===== src/rtl/spi_modport.sv =====
// Mode-0 SPI master: one 8-bit word per start request, MSB first, with a fixed
// SCLK divider. The byte received on miso is returned on rx_data when the transfer ends.
module spi_modport #(
    parameter int CLK_DIV = 4
) (
    input  logic       clk,
    input  logic       rst,
    input  logic       start,
    input  logic [7:0] tx_data,
    output logic [7:0] rx_data,
    output logic       busy,
    output logic       done,
    output logic       sclk,
    output logic       mosi,
    input  logic       miso,
    output logic       cs_n
);
    localparam int HALF = CLK_DIV / 2;
    localparam int DW   = (HALF > 1) ? $clog2(HALF) : 1;
    localparam logic [DW-1:0] DIV_TC = DW'(HALF - 1);

    typedef enum logic {IDLE, TRANSFER} state_t;

    state_t        state, state_nx;
    logic [7:0]    tx_shift, rx_reg;
    logic [DW-1:0] div_cnt;
    logic [4:0]    edge_cnt;
    logic          accept, tick, last;

    // mosi comes straight from the shift register MSB. The register is cleared
    // at the end of a transfer, so mosi idles low.
    assign mosi = tx_shift[7];

    always_ff @(posedge clk or posedge rst) begin
        if (rst) state <= IDLE;
        else     state <= state_nx;
    end

    always_comb begin
        state_nx = state;
        accept   = 1'b0;
        tick     = 1'b0;
        last     = 1'b0;
        case (state)
            IDLE: begin
                if (start) begin
                    accept   = 1'b1;
                    state_nx = TRANSFER;
                end
            end
            TRANSFER: begin
                tick = (div_cnt == DIV_TC);
                last = tick && (edge_cnt == 5'd15);
                if (last) state_nx = IDLE;
            end
            default: state_nx = IDLE;
        endcase
    end

    always_ff @(posedge clk or posedge rst) begin
        if (rst) begin
            tx_shift <= 8'h00;
            rx_reg   <= 8'h00;
            rx_data  <= 8'h00;
            div_cnt  <= '0;
            edge_cnt <= 5'd0;
            sclk     <= 1'b0;
            cs_n     <= 1'b1;
            busy     <= 1'b0;
            done     <= 1'b0;
        end else begin
            done <= 1'b0;
            if (accept) begin
                tx_shift <= tx_data;
                cs_n     <= 1'b0;
                busy     <= 1'b1;
                sclk     <= 1'b0;
                div_cnt  <= '0;
                edge_cnt <= 5'd0;
            end else if (state == TRANSFER) begin
                if (tick) begin
                    div_cnt  <= '0;
                    edge_cnt <= edge_cnt + 5'd1;
                    if (last) begin
                        sclk     <= 1'b0;
                        cs_n     <= 1'b1;
                        busy     <= 1'b0;
                        done     <= 1'b1;
                        rx_data  <= rx_reg;
                        tx_shift <= 8'h00;
                    end else if (!sclk) begin
                        // rising edge: sample miso
                        sclk   <= 1'b1;
                        rx_reg <= {rx_reg[6:0], miso};
                    end else begin
                        // falling edge: present the next bit
                        sclk     <= 1'b0;
                        tx_shift <= {tx_shift[6:0], 1'b0};
                    end
                end else begin
                    div_cnt <= div_cnt + 1'b1;
                end
            end
        end
    end
endmodule


===== config.mk =====
export PLATFORM = asap7
export DESIGN_NAME = spi_modport
export DESIGN_NICKNAME = d
export VERILOG_FILES = /design/src/rtl/spi_modport.sv
export SDC_FILE = /design/constraint.sdc
export NUM_CORES = 1
export LEC_CHECK = 0
export BUFFER_PORTS_ARGS = -buffer_cell BUFx2_ASAP7_75t_R
export CAP_MARGIN = 40
export CORE_MARGIN = 1.2
export CORE_UTILIZATION = 40
export CORNER = TC
export DETAILED_ROUTE_END_ITERATION = 12
export GPL_TIMING_DRIVEN = 1
export PLACE_DENSITY = 0.64
export SLEW_MARGIN = 30
export SYNTH_ARGS = -nofsm -noshare
export SYNTH_HDL_FRONTEND = slang
export SYNTH_SLANG_ARGS = --single-unit
export TNS_END_PERCENT = 30

===== constraint.sdc =====
# times in ps, capacitances in fF
create_clock -name clk -period 500 [get_ports clk]
set_input_delay 25 -clock clk [delete_from_list [all_inputs] [get_ports clk]]
set_output_delay 25 -clock clk [all_outputs]
set_load 5 [all_outputs]

==> results of run 1 <==
cell usage after synthesis:
master	instances	area (um2)
INVx4	1	0.0875
BUFx12f	1	0.262
OR3x1	6	0.525
AND2x2	19	1.66
BUFx2	5	0.365
OAI21x1	3	0.350
AOI22x1	7	1.02
OA211x2	3	0.350
OR2x2	3	0.262
DFFASRHQNx1	35	13.3
NAND2x2	1	0.146
OR4x1	1	0.102
AO32x1	1	0.117
NOR2x1	8	0.700
BUFx6f	3	0.437
INVx1	21	0.919
TIEHIx1	1	0.0437
OA21x2	6	0.612
AND3x1	7	0.612
NAND2x1	3	0.262
AOI21x1	22	2.57
AO21x1	3	0.262
where the power goes:
part | switching (uW) | internal (uW) | leakage, uW
sequential | 28.6 | 132 | 0.00626
combinational | 102 | 81.1 | 0.0125
clock | 26.9 | 25.2 | 0.000887
stage by stage:
step / power [uW] / hold slack (ps)
5_1_grt: 412 / 3.47
2_1_floorplan: 323 / 31.2
4_1_cts: 398 / 4.17
3_5_place_dp: 347 / 50.7
6_report: 396 / 4.17
3_3_place_gp: 345 / 49.2
layout by cell type, fill, tap and decap left out, types with 6 or more instances in the layout:
cell,n
AND3x1,7
OA21x2,6
DFFASRHQNx1,35
AOI21x1,22
BUFx2,39
INVx1,21
AND2x2,19
NOR2x1,8
TIEHIx1,35
OR3x1,6
AOI22x1,7
cell families (layout without fill, tap and decap cells):
logic type	after synthesis	in the layout	synth area share, %
AND/OR/NAND/NOR	48	48	17.1
AO/OA/AOI/OAI	45	45	21.2
flip-flops	35	35	53.2
buffers and inverters	31	65	8.30
other	1	35	0.175
worst max-delay path: stages (launching register included):
cell and delay, ps:
DFFASRHQNx1 77, OR4x1 57, OR3x1 94, BUFx3 56, INVx4 21, AO21x1 20
worst max-delay path by stage:
stage               cells past startpoint           to  slack (ps)
floorplan                               5   rx_data[1]         251
global placement                        5   rx_data[1]         162
detailed placement                      5   rx_data[5]         156
CTS                                     5         cs_n         154
global route                            5  edge_cnt[4]         142
finish                                  5         cs_n         150
cell type report:
| class | instances | area (um2) |
|---|---|---|
| multi-input cells | 93 | 9.55 |
| flip-flops and latches | 35 | 13.3 |
| clock buffers | 7 | 0.744 |
| fillers | 330 | 28.8 |
| repair buffers | 36 | 2.65 |
| well taps | 56 | 1.63 |
| inverters | 22 | 1.01 |
| tie cells | 35 | 1.53 |
layer usage:
metal / track usage [%] / wire [um] / vias to the layer above
M5: 2.04 / 16 / 0
M7: 0 / 0 / -
M2: 11.6 / 175 / 914
M3: 8.76 / 191 / 62
M4: 1.75 / 24 / 20
M1: - / - / 619
M6: 0 / 0 / 0
==> metrics.csv, run 1 <==
metric,value,unit
diodes,0,
path_max_fanout,20,
max_freq,2860,MHz
grt_pass1_vias,1497,
yosysSeqAreaShare,53.2,%
end_kind,flip-flop,
clock_path_buffers,2,
clk_pin_slew_worst_paths,35,ps
vdd_drop_max,1.95,mV
finClkSkew,5.55,ps
whs_endpoint,tx_shift[3],
worstPathRequired,534,ps
grt_pass1_wl,697,um
drt_iter0_drc,40,
routed_wl,407,um
status,finished clean,
crit_arrival,385,ps
core,59.2,um2
gp_congestion,0.523,
worst_slack,150,ps
finalSetupViolCount,0,
drc,0,
grt_max_degree,22,
cts_setup_buffers,0,
clock_latency,53,ps
dp_hpwl,293,um
cts_inserted_buffers,5,
cts_tree,built,
crit_start,edge_cnt[2],
hold_path_class,primary input to flip-flop,
chipHeight,10.3,um
nNetsFinal,240,
whs_path_depth,4,
max-slew-margin-rel,42.8,%
start_util,42.1,%
fin_crit_sh,70.0,%
port-buffer-count,24,
dpl-instance-area,28.9,um2
rsz0062_at_grt,false,
instances_no_fill,284,
vias,1615,
clockRootBuffer,BUFx2,
synth_cell_types,22,
ff2ff_setup_slack,150,ps
num_rows,28,
ioPinCount,25,
drv_cap,0,
ant_nets,0,
syn_inst,160,
ff2ff_path_depth,5,
hold_viol,0,
postCtsResizedCells,0,
hp-start,tx_data[3],
design_area,30.4,um2
worst_pin_slew,183,ps
criticalPathCategory,flip-flop to flip-flop,
ys_warn_count,1,
syn_area,24.9,um2
timing.rr.start,edge_cnt[2],
dp_slack,156,ps
p_per_area,13000,nW/um2
postCtsHoldBufs,10,
grt-ovfl-total,0,
post_drt_via_cell_ratio,5.69,
finalMaxSlewViolations,0,
ctsHtreeMaxLevel,2,
placedCellCount,267,
area_growth_syn_to_layout,21.9,%
r2r-end,cs_n,
setup_tns,0,ps
syn_avg_cell_area,0.156,um2
final_core_utilization,51.3,%
drive_above_1_share,33.3,%
ys_ff_latch,35,
leakage,0.0196,uW
die-area,106,um2
chipWidth,10.3,um
start_kind,flip-flop,
min_period,350,ps
grtUsageTotal,4.90,%
drtPass1Iterations,2,
wl_per_cell,1.43,um
cts_num_sinks,35,
(Power assumes the default switching activity.)
==> run 2, diff against run 1 <==
==> constraint.sdc (replaced) <==
# times in ps, capacitances in fF
create_clock -name clk -period 340 [get_ports clk]
set_input_delay 17 -clock clk [delete_from_list [all_inputs] [get_ports clk]]
set_output_delay 17 -clock clk [all_outputs]
set_load 5 [all_outputs]
==> run 2 against run 1 <==
Against the previous run: first-iteration DRC count up 30%; maximum frequency grew 24%; global-route usage grew 0.26 points; register-to-register slack got worse by 92 ps; wire length decreased by 0.25%; setup slack worse by 92 ps; worst hold slack better by 1.4 ps; via count grew 0.12%; largest cell class unchanged; highest routed layer unchanged.
==> metrics.csv, run 2 (synthesis results as in run 1) <==
metric,value,unit,change
status,finished clean,,unchanged
drv_cap,0,,unchanged
nNetsFinal,253,,was 240
hold_viol,0,,unchanged
p_int,346,uW,was 239 uW
finalSetupViolCount,0,,unchanged
grt_pass1_vias,1611,,was 1497
end_kind,flip-flop,,unchanged
area_growth_syn_to_layout,25.8,%,was 21.9%
final_common_cell,BUFx2,,unchanged
leakage,0.0207,uW,was 0.0196 uW
ant_nets,0,,unchanged
drt-m2-wl,167,um,was 175 um
worstPathRequired,387,ps,was 534 ps
diodes,0,,unchanged
core,59.2,um2,unchanged
drtPass1Iterations,4,,was 2
wl_per_cell,1.36,um,was 1.43 um
chipWidth,10.3,um,unchanged
die-area,106,um2,unchanged
finClkSkew,7.40,ps,was 5.55 ps
p_clk_share,12.8,%,was 13.2%
post_drt_via_cell_ratio,5.43,,was 5.69
drive_above_1_share,37.2,%,was 33.3%
clockRootBuffer,BUFx2,,unchanged
switching_share,40.5,%,was 39.7%
start_util,42.1,%,unchanged
grt_max_degree,20,,was 22
r2r-end,tx_shift[7],,was cs_n
fin_crit_sh,82.9,%,was 70.0%
path_max_fanout,19,,was 20
comb_power_share,46.7,%,was 46.2%
design_power_total,581,uW,was 396 uW
min_period,282,ps,was 350 ps
ff2ff_setup_slack,58,ps,was 150 ps
finalMaxSlewViolations,0,,unchanged
final.fill_count,319,,was 330
ctsHtreeMaxLevel,2,,unchanged
num_rows,28,,unchanged
rsz0062_at_grt,false,,unchanged
cts_tree,built,,unchanged
worst_pin_slew,140,ps,was 183 ps
gp_congestion,0.507,,was 0.523
grt_pass1_wl,730,um,was 697 um
p_per_area,18500,nW/um2,was 13000 nW/um2
vdd_drop_max,3.27,mV,was 1.95 mV
p_seq_share,40.5,%,was 40.7%
ff2ff_path_depth,5,,unchanged
switching_power,235,uW,was 157 uW
drc,0,,unchanged
chipHeight,10.3,um,unchanged
drt_iter0_drc,52,,was 40
cts_inserted_buffers,5,,unchanged
dr_wl_m3,194,um,was 191 um
routed_wl,406,um,was 407 um
cts_setup_buffers,0,,unchanged
postCtsHoldBufs,20,,was 10
crit_start,edge_cnt[0],,was edge_cnt[2]
grt-ovfl-total,0,,unchanged
clock_latency,55,ps,was 53 ps
start_kind,flip-flop,,unchanged
setup_tns,0,ps,unchanged
dp_hpwl,294,um,was 293 um
grtUsageTotal,5.16,%,was 4.90%
m4WireLength,26,um,was 24 um
max_freq,3550,MHz,was 2860 MHz
cts_num_sinks,35,,unchanged
crit_arrival,329,ps,was 385 ps
port-buffer-count,24,,unchanged
postCtsResizedCells,0,,unchanged
clock_path_buffers,2,,unchanged
final_cell_mix,"BUFx2, DFFASRHQNx1, TIEHIx1",,unchanged
ioPinCount,25,,unchanged
vias,1617,,was 1615
criticalPathCategory,flip-flop to flip-flop,,unchanged
clk_pin_slew_worst_paths,39,ps,was 35 ps
hold_path_class,primary input to async pin,,was primary input to flip-flop
timing.rr.start,edge_cnt[0],,was edge_cnt[2]
max-slew-margin-rel,56.3,%,was 42.8%
## run 2: through the flow
stage	area [um2]	instances	util, %	hold WS, ps	setup WS, ps
2_1_floorplan	26.4	194	-	23.2	90.7
3_3_place_gp	29.1	269	49.1	41.2	73.2
3_5_place_dp	29.1	269	49.1	41.3	68.3
4_1_cts	31.3	297	52.9	0.321	62.4
5_1_grt	31.4	298	53.0	8.40	51.0
6_report	31.4	298	53.0	5.59	58.0
## run 2: worst max-delay path by stage
stage | to | slack, ps | depth (start not counted)
2_1_floorplan | rx_data[1] | 91 | 5
4_1_cts | tx_shift[7] | 62 | 5
3_3_place_gp | tx_shift[2] | 73 | 5
6_report | tx_shift[7] | 58 | 5
3_5_place_dp | tx_shift[3] | 68 | 5
5_1_grt | tx_shift[7] | 51 | 5
## run 2: critical path, stage by stage (launching register included)
cell and delay (ps):
DFFASRHQNx1 80, OR4x1 55, OR3x1 38, BUFx3 38, NAND2x2 41, AOI21x1 17
## run 2: power groups by stage
stage / sequential [uW] / clock (uW) / combinational [uW]
after floorplan: 234 / 0 / 241
after global placement: 240 / 0 / 268
after detailed placement: 241 / 0 / 270
after CTS: 236 / 76.1 / 274
after global routing: 241 / 79.1 / 288
final: 236 / 74.3 / 272
## run 2: per-layer routing
layer / up-vias / global-route usage (%) / part of all wire, %
M3: 64 / 9.96 / 48
M7: - / 0 / 0
M4: 19 / 2.12 / 6.4
M1: 646 / - / -
M5: 0 / 2.08 / 4.4
M2: 888 / 11.1 / 41
M6: 0 / 0 / 0
## run 2: final cells by class
cell class	instances	area (um2)	area share, %
Timing Repair Buffer	49	3.63	11.6
Tie cell	35	1.53	4.88
Clock buffer	6	0.569	1.81
Multi-Input combinational cell	93	9.55	30.5
Sequential cell	35	13.3	42.3
Inverter	22	1.01	3.21
Clock inverter	2	0.175	0.558
Tap cell	56	1.63	5.21
